## config.mk

```make
export PLATFORM = asap7
export DESIGN_NAME = blade_ignition_ctrl
export DESIGN_NICKNAME = d
export VERILOG_FILES = /design/src/rtl/blade_ignition_ctrl.sv
export SDC_FILE = /design/constraint.sdc
export NUM_CORES = 1
export LEC_CHECK = 0
export BUFFER_PORTS_ARGS = -buffer_cell BUFx2_ASAP7_75t_R
export CORE_UTILIZATION = 40
export CORNER = TC
export CTS_CLUSTER_DIAMETER = 30
export DETAILED_ROUTE_END_ITERATION = 10
export PLACE_DENSITY_LB_ADDON = 0.2
export SYNTH_ARGS = -nofsm -noshare
export SYNTH_HDL_FRONTEND = slang
export SYNTH_SLANG_ARGS = --single-unit
```

## constraint.sdc

```tcl
# times in ps, capacitances in fF
create_clock -name clk -period 340 [get_ports clk]
set_input_delay 34 -clock clk [delete_from_list [all_inputs] [get_ports clk]]
set_output_delay 34 -clock clk [all_outputs]
set_load 3 [all_outputs]
```

## src/rtl/blade_ignition_ctrl.sv

```systemverilog
// Blade ignition sequencer: steps the lit length up/down every STEP_DIV cycles, latches blade config at ignition.
// Latency: state change one edge after a request, one length step per STEP_DIV cycles; no backpressure, requests are one-cycle pulses.
module blade_ignition_ctrl #(
  parameter int STEP_DIV = 4,
  parameter int MAX_LEN  = 15
) (
  input  logic       clk,
  input  logic       rst,
  input  logic [1:0] Config,
  input  logic       Ignite,
  input  logic       Retract,
  output logic [3:0] Len,
  output logic [1:0] State,
  output logic       Busy,
  output logic       Double,
  output logic       Flicker,
  output logic [1:0] CfgLatched
);

  typedef enum logic [1:0] {
    S_OFF     = 2'b00,
    S_EXTEND  = 2'b01,
    S_ON      = 2'b10,
    S_RETRACT = 2'b11
  } state_t;

  localparam logic [7:0] PRE_TC  = 8'(STEP_DIV - 1);
  localparam logic [3:0] LEN_MAX = 4'(MAX_LEN);

  state_t     state;
  logic [7:0] presc;
  logic [3:0] lfsr;
  logic       tc;

  assign tc     = (presc == PRE_TC);
  assign State  = state;
  assign Busy   = (state == S_EXTEND) || (state == S_RETRACT);
  assign Double = (CfgLatched == 2'b01) && (state != S_OFF);

  always_ff @(posedge clk) begin
    if (rst) begin
      state      <= S_OFF;
      Len        <= 4'd0;
      presc      <= 8'd0;
      CfgLatched <= 2'b00;
      Flicker    <= 1'b0;
      lfsr       <= 4'b1001;
    end else begin
      lfsr    <= {lfsr[2:0], lfsr[3] ^ lfsr[2]};
      Flicker <= (state == S_ON && CfgLatched == 2'b11) ? lfsr[0] : 1'b0;
      case (state)
        S_OFF: begin
          if (Ignite && !Retract) begin
            state      <= S_EXTEND;
            CfgLatched <= Config;
            presc      <= 8'd0;
          end
        end
        S_EXTEND: begin
          if (Retract) begin
            state <= S_RETRACT;
            presc <= 8'd0;
          end else if (tc) begin
            presc <= 8'd0;
            // Saturating step: the edge that reaches full length also enters ON.
            if (Len >= LEN_MAX - 4'd1) begin
              Len   <= LEN_MAX;
              state <= S_ON;
            end else begin
              Len <= Len + 4'd1;
            end
          end else begin
            presc <= presc + 8'd1;
          end
        end
        S_ON: begin
          Len <= LEN_MAX;
          if (Retract) begin
            state <= S_RETRACT;
            presc <= 8'd0;
          end
        end
        S_RETRACT: begin
          if (Ignite && !Retract) begin
            state      <= S_EXTEND;
            CfgLatched <= Config;
            presc      <= 8'd0;
          end else if (tc) begin
            presc <= 8'd0;
            // A retract started at length 0 simply lands in OFF without wrapping.
            if (Len <= 4'd1) begin
              Len   <= 4'd0;
              state <= S_OFF;
            end else begin
              Len <= Len - 4'd1;
            end
          end else begin
            presc <= presc + 8'd1;
          end
        end
        default: state <= S_OFF;
      endcase
    end
  end

endmodule

```

# [Yosys cells after proc, flatten, opt, wreduce, memory -nomap -nowiden]
# Index checks and enable logic that the tools add are counted.
[totals] ff_bits=21 inputBits=6 output_inout_bits=11 elab_cells=65
[op_classes] add_sub_neg=3 n_lt_le_gt_ge=2 n_eq_ne=16 muxes=22 bitwise_logic=2 reduce_logical=14
[op_table] cell="2-to-1 mux 8 bit" count=5
[op_table] cell="case mux 8 bit (4 select lines)" count=1
[op_table] cell="2-to-1 mux 4 bit" count=6
[op_table] cell="2-to-1 mux 2 bit" count=8
[op_table] cell="inequality test 2 bit, second input constant" count=6
[op_table] cell="case mux 4 bit (3 select lines)" count=1
[op_table] cell="adder 8 x 1 -> 8 bit, second input constant" count=1
[op_table] cell="equality test 8 x 2 -> 1 bit, second input constant" count=1
[op_table] cell="case mux 2 bit (4 select lines)" count=1
[op_table] cell="equality test 2 bit, second input constant" count=3
[op_table] cell="inequality test 3 x 2 -> 1 bit, second input constant" count=2
[op_table] cell="AND reduction 6 bit" count=1
[op_table] cell="AND reduction 5 bit" count=1
[op_table] cell="adder 4 x 1 -> 4 bit, second input constant" count=1
[op_table] cell="equality test 2 x 1 -> 1 bit, second input constant" count=2
[op_table] cell=">= comparator 4 bit, second input constant" count=1
[op_table] cell="less-or-equal comparator 4 x 1 -> 1 bit, second input constant" count=1
[op_table] cell="AND reduction 2 bit" count=2
[op_table] cell="OR reduction 2 bit" count=2
[op_table] cell="subtractor 4 x 1 -> 4 bit, second input constant" count=1
[op_table] cell="logical AND 1 bit" count=3
[op_table] cell="inequality test 3 x 1 -> 1 bit, second input constant" count=1
[op_table] cell="inequality test 3 bit, second input constant" count=1
[op_table] cell="nonzero test 3 bit" count=1
[op_table] cell="other kinds (6)" count=6

# [Longest topological paths before layout]
# Gate-level depths: netlist of the first run.
[logic_depth] depth_word=5 mapped_depth=8 mapped_depth_nobuf=5

# [Worst setup path after synthesis of the first run]
# No wires, ideal clock.
[synth_timing] path_type="register to register" startpoint="register state[1], in the netlist State[1]" endpoint="register presc[7]" setup_ps=20.3 arrival_ps=248.6 required_ps=319.7 setup_slack_ps=71.1 stages_incl_launch_ff=9 path_buffers=3 period_less_slack_ps=268.9 path_cell_list="DFFHQNx1 -> BUFx6f -> XOR2x1 -> OR3x2 -> AND3x1 -> BUFx6f -> BUFx12f -> OAI21x1 -> AND3x2"
[synth_between] elab_chain_cells=3 word_cells_on_any_way=8 classes_between="eq/ne: 5; mux: 1; reduce/logical: 2"
[synth_lines] item="start, declared" line_no="30" rtl="state_t state;"
[synth_lines] item="start signal, assigned" line_no="42" rtl="state <= S_OFF;"
[synth_lines] item="start signal, assigned" line_no="54" rtl="state <= S_EXTEND;"
[synth_lines] item="start signal, assigned" line_no="61" rtl="state <= S_RETRACT;"
[synth_lines] item="equality test 2 bit / zero test 2 bit (equally long branches)" line_no="51" rtl="case (state)"
[synth_lines] item="inequality test 2 bit (no line)"
[synth_lines] item="AND reduction 2 bit (no line)"
[synth_lines] item="end signal, assigned" line_no="73" rtl="presc <= presc + 8'd1;"
[synth_lines] item="end signal, assigned" line_no="98" rtl="presc <= presc + 8'd1;"
[synth_lines] item="end, declared" line_no="31" rtl="logic [7:0] presc;"
# Parallel ways exist; a longest one is shown, timed or not.
# A chain may end at the register's enable or synchronous reset.

# [Final worst setup path of the first run]
[layout_timing] startpoint="register state[0], in the netlist State[0]" endpoint="output Double"
[layout_between] elab_chain_cells=2
[layout_lines] item="nonzero test 2 bit" line_no="38" rtl="assign Double = (CfgLatched == 2'b01) && (state != S_OFF);"
[layout_lines] item="logical AND 1 bit" line_no="38"
[layout_lines] item="end, declared" line_no="15" rtl="output logic Double,"
# No other way between the ends.

==> flow_metrics.env, run 1 <==
export IMPL_status="finished, final reports clean"
export IMPL_cts_clk_slew_worst_paths_ps=39
export IMPL_utilization_pct=48.5
export IMPL_synth_comb_area_leader="simple AND/OR/NAND/NOR gates"
export IMPL_netlist_instances=129
export IMPL_crit_arrival_ps=235
export IMPL_ys_types=29
export IMPL_path_max_fanout=9
export IMPL_grt_pass1_vias=1148
export IMPL_insertion_delay_ps=48
export IMPL_min_from="Config[1]"
export IMPL_n_fill_cell=216
export IMPL_cts_buffers=3
export IMPL_ios=17
export IMPL_end_kind="primary output"
export IMPL_power_per_cell_area_nw_per_um2=12200
export IMPL_rsz0062_at_grt="false"
export IMPL_ys_warn_count=1
export IMPL_fin_crit_sh_pct=79.1
export IMPL_drive_gt1_share_pct=33.8
export IMPL_skew_ps=4.35
export IMPL_rows=23
export IMPL_worstSetupPathType="reg -> out"
export IMPL_seq_area_sq_um=6.12
export IMPL_drc=0
export IMPL_worst_pin_slew_ps=76.4
export IMPL_numPortBuffers=16
export IMPL_holdPathStages=2
export IMPL_synth_adder_area_share_pct=0
export IMPL_synthFlopType="DFFHQNx1"
export IMPL_clockBufferDepth=2
export IMPL_timing_fmax_mhz=3720
export IMPL_synth_area_per_cell_sq_um=0.131
export IMPL_async_flop_share_pct=0
export IMPL_drv_cap=0
export IMPL_wl_um=289
export IMPL_r2r_end="presc[0]"
export IMPL_syn_area_sq_um=16.9
export IMPL_reg2reg_depth=6
export IMPL_track_usage_pct=5.57
export IMPL_wl_per_cell_um=1.51
export IMPL_slew_limit_headroom_pct=76.1
export IMPL_hpwl_um=222
export IMPL_whs_endpoint="CfgLatched[1]"
export IMPL_grt_max_degree=16
export IMPL_hold_class="in -> reg"
export IMPL_synth_seq_cells=21
export IMPL_crit_start="State[0]"
export IMPL_power_leakage_uw=0.0169
export IMPL_die_area_sq_um=72.1
export IMPL_cts_sinks=21
export IMPL_final_cells=191
export IMPL_multi_input_area_sq_um=9.16
export IMPL_grt_overflow=0
export IMPL_cp_required_ps=306
export IMPL_ir_worst_vdd_v=0.00409
export IMPL_hold_viol_final=0
export IMPL_via_count=1168
export IMPL_startpoint_type="register"
export IMPL_htreeDepth=1
export IMPL_synth_simple_gate_area_share_pct=25.9
export IMPL_slew_viol_final=0
export IMPL_synth_nets=135
export IMPL_finalSetupTns_ps=0
export IMPL_post_cts_setup_buffers=0
export IMPL_setup_viol=0
export IMPL_start_util_pct=42.2
export IMPL_dr_pass1_iters=3
export IMPL_seq_area_frac_synth_pct=36.3
export IMPL_synth_xor_xnor_area_share_pct=3.89
export IMPL_grt_pass1_wl_um=498
export IMPL_nets=152
export IMPL_yosys_area_top_type="DFFHQNx1"
export IMPL_tritoncts="done"
export IMPL_ff2ff_setup_slack_ps=74
export IMPL_synth_compound_area_share_pct=24.6
export IMPL_area_delta_synth_final_pct=14.9
export IMPL_fin_ws_ps=71.2
export IMPL_fin_hold_ws_ps=10.6
export IMPL_ant_nets=0
export IMPL_fin_crit_ps=269
export IMPL_n_antenna_cell=0
export IMPL_die_y_um=8.49
export IMPL_netlist_area_leader_share_pct=36.3
export IMPL_drtIter0Drc=12
export IMPL_cts_root_buffer="BUFx2"
export IMPL_core_sq_um=39.9
export IMPL_dp_slack_ps=72.9
export IMPL_place_congestion=0.506
export IMPL_synth_area_leaders="DFFHQNx1 (36%), OA211x2 (6.9%), NAND2x1 (6.2%)"
export IMPL_vias_per_cell=6.12
export IMPL_die_w_um=8.49
export IMPL_reg2reg_from="State[1]"
export IMPL_placed_cells=186
state kept, by name, summed over array words and instances (netlist names):
name / count
Len: 4
CfgLatched: 2
Flicker: 1
lfsr: 4
presc: 8
State: 2
what timing repair did:
item | 4_1_cts | 5_1_grt
gates resized for setup | 0 | 0
endpoints found under the setup margin | 0 | 0
hold buffers | 1 | 0
endpoints found under the hold margin | 1 | 0
stage by stage:
step	total power, uW	cell area [sq um]
floorplan	175	16.9
global placement	176	18.6
detailed placement	177	18.6
CTS	238	19.4
global route	244	19.4
finish	236	19.4
cell usage in the layout (no fill, tap or decap), types with 2 or more instances in the layout:
cell type  netlist  final
AND3x1           7      7
OR4x1            2      2
BUFx3            0      3
OA211x2         10     10
BUFx2            4     20
INVx1           12     12
AND4x1           5      5
OAI21x1          9      9
DFFHQNx1        21     21
NAND2x1         12     12
AO21x1           6      6
OR3x1            5      5
AND2x2           2      2
AOI211x1         2      2
NOR2x1           8      8
XOR2x2           2      2
OR2x2            4      4
OA21x2           2      2
AO221x1          2      2
AO32x1           2      2
cells in the mapped netlist, drive strengths merged (2+ instances only):
library cell,instances
OA21,2
INV,13
AND3,8
OA211,10
OR3,6
OR4,2
AO221,2
NAND2,12
OR2,4
AO21,6
DFFHQN,21
BUF,8
AO32,2
AOI211,2
NOR2,8
AND2,2
AND4,5
XOR2,3
OAI21,9
power by group:
part	total (uW)	internal, uW	leakage, uW	switching, uW
logic	80.7	36.5	0.0113	44.2
clock network	62.3	38.2	0.000921	24.1
registers	93.1	84.0	0.00467	9.06
total	236	159	0.0169	77.4
kinds of logic (layout without fill, tap and decap cells):
| family | after synthesis | after routing |
|---|---|---|
| flip-flops | 21 | 21 |
| buffers and inverters | 21 | 37 |
| AO/OA/AOI/OAI | 35 | 35 |
| XOR/XNOR | 4 | 4 |
| AND/OR/NAND/NOR | 48 | 48 |
worst max-delay path, cell delays in order (launching register included):
cell and delay (ps):
DFFHQNx1 66, BUFx3 31, INVx1 25, OA211x2 39, BUFx2 25
final cells by class:
type,instances,area share (%)
Timing Repair Buffer,20,7.76
Clock buffer,4,3.39
Multi-Input combinational cell,87,47.3
Inverter,13,3.01
Tap cell,46,6.93
Sequential cell,21,31.6
worst max-delay path by stage:
stage | endpoint | slack [ps]
global placement | presc[0] | 75
CTS | Double | 67
detailed placement | presc[0] | 73
floorplan | presc[7] | 71
finish | Double | 71
global route | Double | 60
layer usage:
| layer | routed length, um | GRT usage [%] | vias to the layer above |
|---|---|---|---|
| M1 | - | - | 487 |
| M2 | 125 | 12.8 | 624 |
| M3 | 133 | 10.9 | 47 |
| M4 | 23 | 1.85 | 10 |
| M5 | 6 | 1.63 | 0 |
| M6 | 0 | 0 | 0 |
| M7 | 0 | 0 | - |
No activity file was read; power rests on OpenSTA's default activity.
==> inputs of run 2 (changes only) <==
==> constraint.sdc (replaced) <==
# times in ps, capacitances in fF
create_clock -name clk -period 277 [get_ports clk]
set_input_delay 27.7 -clock clk [delete_from_list [all_inputs] [get_ports clk]]
set_output_delay 27.7 -clock clk [all_outputs]
set_load 3 [all_outputs]
==> run 2 against run 1 <==
Against the previous run:
- hold slack got worse by 6.2 ps
- non-clock buffer count increased by 5
- sequential share of layout area decreased by 0.86 points
- critical path depth increased by 2
- cell count increased by 2.6%
- sequential power increased by 21%
- wire length increased by 1.4%
- critical endpoint is now presc[0]
==> flow_metrics.env, run 2 (synthesis results as in run 1) <==
export IMPL_nets=157
export IMPL_ant_nets=0
export IMPL_worst_pin_slew_ps=81.3
export IMPL_grt_overflow=0
export IMPL_fin_crit_ps=266
export IMPL_r2r_end="presc[0]"
export IMPL_area_delta_synth_final_pct=18.1
export IMPL_grt_pass1_wl_um=505
export IMPL_path_max_fanout=15
export IMPL_wl_um=293
export IMPL_place_congestion=0.506
export IMPL_drive_gt1_share_pct=36.0
export IMPL_cts_buffers=3
export IMPL_final_cell_mix="DFFHQNx1 (21), BUFx2 (20), INVx1 (12), NAND2x1 (12), OA211x2 (10)"
export IMPL_track_usage_pct=5.52
export IMPL_reg_top3="presc (8), Len (4), lfsr (4)"
export IMPL_die_area_sq_um=72.1
export IMPL_grt_pass1_vias=1156
export IMPL_ir_worst_vdd_v=0.00417
export IMPL_fin_crit_sh_pct=96.1
export IMPL_min_from="Config[0]"
export IMPL_htreeDepth=1
export IMPL_regMostFlops="presc"
export IMPL_core_sq_um=39.9
export IMPL_largest_reg_flops=8
export IMPL_wl_per_cell_um=1.49
export IMPL_vias_per_cell=6.10
export IMPL_drtIter0Drc=12
export IMPL_drv_cap=0
export IMPL_drc=0
export IMPL_numPortBuffers=16
export IMPL_finalSetupTns_ps=0
export IMPL_final_common_cell="DFFHQNx1"
export IMPL_post_cts_setup_buffers=0
export IMPL_tritoncts="done"
export IMPL_holdPathStages=2
export IMPL_start_util_pct=42.2
export IMPL_reg2reg_depth=6
export IMPL_power_uw=295
export IMPL_die_y_um=8.49
export IMPL_insertion_delay_ps=48
export IMPL_rsz0062_at_grt="false"
export IMPL_hold_class="in -> reg"
export IMPL_ff2ff_setup_slack_ps=11
export IMPL_slew_viol_final=0
export IMPL_cts_sinks=21
export IMPL_setup_viol=0
export IMPL_cts_root_buffer="BUFx2"
export IMPL_clockBufferDepth=2
export IMPL_end_kind="register"
export IMPL_grt_max_degree=16
export IMPL_reg2reg_from="State[1]"
export IMPL_critPathSlowestCell="DFFHQNx1"
export IMPL_n_antenna_cell=0
export IMPL_crit_arrival_ps=308
export IMPL_hold_viol_final=0
export IMPL_crit_chain="XOR2x1 -> OR3x2 -> AND3x1 -> BUFx4f -> XOR2x2 -> AND2x2"
export IMPL_dr_pass1_iters=3
export IMPL_hpwl_um=225
export IMPL_via_count=1196
export IMPL_skew_ps=4.34
export IMPL_worstSetupPathType="reg -> reg"
export IMPL_timing_fmax_mhz=3760
export IMPL_startpoint_type="register"
export IMPL_cp_slowest_stage_delay_ps=69
export IMPL_power_leakage_uw=0.0181
export IMPL_power_per_cell_area_nw_per_um2=14800
export IMPL_cp_required_ps=318
export IMPL_whs_endpoint="CfgLatched[0]"
export IMPL_rows=23
export IMPL_ios=17
export IMPL_slew_limit_headroom_pct=74.6
export IMPL_status="finished, final reports clean"
export IMPL_die_w_um=8.49
export IMPL_cts_clk_slew_worst_paths_ps=40
run 2: worst max path at each step:
stage                  start        to  slack (ps)  cells after the start
floorplan           State[1]  presc[7]           8                      8
global placement    State[0]  presc[0]          12                      6
detailed placement  State[0]  presc[0]          10                      6
CTS                 State[1]    Double           1                      5
global route        State[0]    Double           2                      4
finish              State[1]  presc[0]          11                      6
run 2: critical path: cells and delay by family, from the launching register on:
| family | cells | cell delay [ps] |
|---|---|---|
| DFF | 1 | 69 |
| buffers and inverters | 1 | 28 |
| and+or+nand+nor | 3 | 89 |
| xor gates and xnor gates | 2 | 71 |
run 2: repair_timing:
action / in CTS / in global routing
endpoints found under the hold margin: 3 / 0
endpoints found under the setup margin: 0 / 1
resized for setup: 0 / 3
hold buffers: 1 / 0
run 2: per-layer routing:
metal	routed length, um	global-route usage, %	up-vias	part of all wire [%]
M7	0	0	-	0
M6	0	0	0	0
M3	136	10.4	46	46
M2	126	13.0	647	43
M1	-	-	496	-
M4	21	1.79	7	7.2
M5	7	1.69	0	2.4
run 2: layout make-up:
cell class,count,area (sq um)
clock buffers,4,0.656
fillers,223,20.0
inverters,13,0.598
multi-input cells,87,9.16
flip-flops and latches,21,6.12
well taps,46,1.34
repair buffers,25,2.03
run 2: through the flow:
stage / cell area (sq um) / setup WS [ps] / hold WS, ps / utilization, % / std cells
after global routing: 19.9 / 1.83 / 0.922 / 49.9 / 196
after global placement: 19.1 / 12.2 / 51.2 / 47.8 / 191
final: 19.9 / 10.7 / 4.38 / 49.9 / 196
after detailed placement: 19.1 / 9.50 / 51.8 / 47.8 / 191
after floorplan: 16.9 / 8.07 / 47.1 / - / 129
after CTS: 19.8 / 1.50 / 3.47 / 49.6 / 196
run 2: power breakdown:
group	leakage (uW)	internal [uW]	switching [uW]	total (uW)
logic	0.0125	48.7	56.3	105
registers	0.00467	103	10.2	113
clock network	0.000921	46.9	29.6	76.5
==> inputs of run 3 (changes only) <==
--- a/config.mk
+++ b/config.mk
@@ -6,9 +6,11 @@
 export NUM_CORES = 1
 export LEC_CHECK = 0
 export BUFFER_PORTS_ARGS = -buffer_cell BUFx2_ASAP7_75t_R
+export CORE_MARGIN = 2
 export CORE_UTILIZATION = 40
 export CORNER = TC
 export CTS_CLUSTER_DIAMETER = 30
+export CTS_CLUSTER_SIZE = 25
 export DETAILED_ROUTE_END_ITERATION = 10
 export PLACE_DENSITY_LB_ADDON = 0.2
 export SYNTH_ARGS = -nofsm -noshare
==> run 3 against run 2 <==
Against the previous run:
- critical path depth did not move
- sequential cell count did not move
- first-iteration DRC count rose by 140%
- design area rose by 1.1%
- critical endpoint is now presc[2]
- cell count rose by 1.5%
- register-to-register slack barely moved
- combinational power rose by 4%
- power rose by 1.7%
- count of clock-buffer cells in the layout did not move
- hold slack got worse by 1.4 ps
- critical path type unchanged
- sequential power barely moved
==> flow_metrics.env, run 3 (synthesis results as in run 1) <==
export IMPL_power_per_cell_area_nw_per_um2=14900
export IMPL_worst_pin_slew_ps=80.2
export IMPL_htreeDepth=1
export IMPL_die_y_um=10.5
export IMPL_drtIter0Drc=29
export IMPL_clockBufferDepth=2
export IMPL_n_antenna_cell=0
export IMPL_cts_buffers=3
export IMPL_power_leakage_uw=0.0184
export IMPL_cts_root_buffer="BUFx2"
export IMPL_nets=160
export IMPL_cp_top_family="simple AND/OR/NAND/NOR gates"
export IMPL_skew_ps=5.76
export IMPL_place_congestion=0.514
export IMPL_critPathSlowestCell="DFFHQNx1"
export IMPL_crit_arrival_ps=307
export IMPL_cp_num_buf_inv=1
export IMPL_cp_required_ps=317
export IMPL_numPortBuffers=16
export IMPL_track_usage_pct=3.83
export IMPL_grt_pass1_vias=1196
export IMPL_die_w_um=10.5
export IMPL_drc=0
export IMPL_hold_viol_final=0
export IMPL_grt_pass1_wl_um=560
export IMPL_setup_viol=0
export IMPL_worstSetupPathType="reg -> reg"
export IMPL_p_seq_share_pct=37.7
export IMPL_regMostFlops="presc"
export IMPL_rows=23
export IMPL_drv_cap=0
export IMPL_hpwl_um=254
export IMPL_p_comb_share_pct=36.3
export IMPL_switching_share_pct=32.8
export IMPL_final_common_cell="DFFHQNx1"
export IMPL_wl_per_cell_um=1.62
export IMPL_insertion_delay_ps=50
export IMPL_intPower_uw=201
export IMPL_slew_limit_headroom_pct=74.9
export IMPL_startpoint_type="register"
export IMPL_vias_per_cell=6.37
export IMPL_wl_um=323
export IMPL_tritoncts="done"
export IMPL_final_cell_mix="DFFHQNx1 (21), BUFx2 (20), INVx1 (12), NAND2x1 (12)"
export IMPL_ir_worst_vdd_v=0.00465
export IMPL_core_sq_um=39.9
export IMPL_largest_reg_flops=8
export IMPL_ant_nets=0
export IMPL_wl_m2_um=129
export IMPL_switchingPower_uw=98.5
export IMPL_wl_m4_um=28
export IMPL_grt_max_degree=14
export IMPL_power_frac_clock_pct=26.0
export IMPL_area_delta_synth_final_pct=19.4
export IMPL_cts_clk_slew_worst_paths_ps=42
export IMPL_cp_slowest_stage_delay_ps=70
export IMPL_rsz0062_at_grt="false"
export IMPL_dr_pass1_iters=2
export IMPL_fin_ws_ps=9.90
export IMPL_via_count=1268
export IMPL_cts_sinks=21
export IMPL_dp_slack_ps=16.4
export IMPL_finalSetupTns_ps=0
export IMPL_end_kind="register"
export IMPL_drive_gt1_share_pct=37.3
export IMPL_fin_crit_ps=267
export IMPL_grt_overflow=0
export IMPL_hold_class="in -> reg"
export IMPL_start_util_pct=42.2
export IMPL_path_max_fanout=8
export IMPL_reg_top3="presc (8), Len (4), lfsr (4)"
export IMPL_die_area_sq_um=110
export IMPL_timing_fmax_mhz=3740
export IMPL_slew_viol_final=0
export IMPL_status="finished, final reports clean"
export IMPL_crit_chain="XOR2x1 -> OR3x2 -> AND3x1 -> BUFx3 -> OAI21x1 -> OA211x2"
export IMPL_ios=17
export IMPL_wl_m3_um=159
export IMPL_fin_crit_sh_pct=96.4
## run 3: cell types whose count changed in the layout (fill, tap and decap cells not counted), sizes merged
cell,change
BUF,+3
## run 3: path summary, 6_finish.rpt
kind / start / to / slack (ps) / cells after the start
worst max-delay path: State[1] / presc[2] / 10 / 6
worst min-delay path: Config[1] / CfgLatched[1] / 3 / 2
worst max register to register: State[1] / presc[2] / 10 / 6
worst min register to register: lfsr[1] / lfsr[2] / 50 / 1
## run 3: per-stage QoR
stage / total power, uW / cells / cell area (sq um) / util (%) / hold WS, ps
2_1_floorplan: 215 / 129 / 16.9 / - / 47.1
3_3_place_gp: 223 / 193 / 19.2 / 48.2 / 51.9
3_5_place_dp: 224 / 193 / 19.2 / 48.2 / 51.7
4_1_cts: 300 / 198 / 20.0 / 50.2 / 2.48
5_1_grt: 310 / 199 / 20.1 / 50.4 / 0.176
6_report: 300 / 199 / 20.1 / 50.4 / 2.95
## run 3: repair_timing
action                                 in CTS  in global routing
hold buffers                                1                  0
resized for setup                           1                  0
setup buffers                               0                  1
setup endpoints to repair                   1                  1
endpoints found under the hold margin       3                  0
## run 3: power by group through the flow
stage	registers, uW	logic [uW]	clock network [uW]
after global placement	117	106	0
after detailed placement	117	107	0
after CTS	113	108	78.5
after floorplan	115	100	0
after global routing	114	115	81.2
final	113	109	77.8
## run 3: layout make-up
type,count,area [sq um]
clock buffers,4,0.656
fillers,203,19.8
inverters,13,0.583
multi-input cells,87,9.16
flip-flops and latches,21,6.12
well taps,46,1.34
repair buffers,28,2.26
## run 3: worst register-to-register path, delay by kind of cell (launching register included)
kind | cells | stage delay [ps]
AND/OR/NAND/NOR | 2 | 75
flip-flops | 1 | 70
AO/OA/AOI/OAI | 2 | 44
buffers and inverters | 1 | 36
XOR/XNOR | 1 | 33
## run 3: per-layer routing
metal	vias to the layer above	GRT usage (%)	part of all wire, %
M1	501	-	-
M2	690	8.84	40
M3	68	7.39	49
M4	9	1.13	8.7
M5	0	1.16	1.9
M6	0	0	0
M7	-	0	0
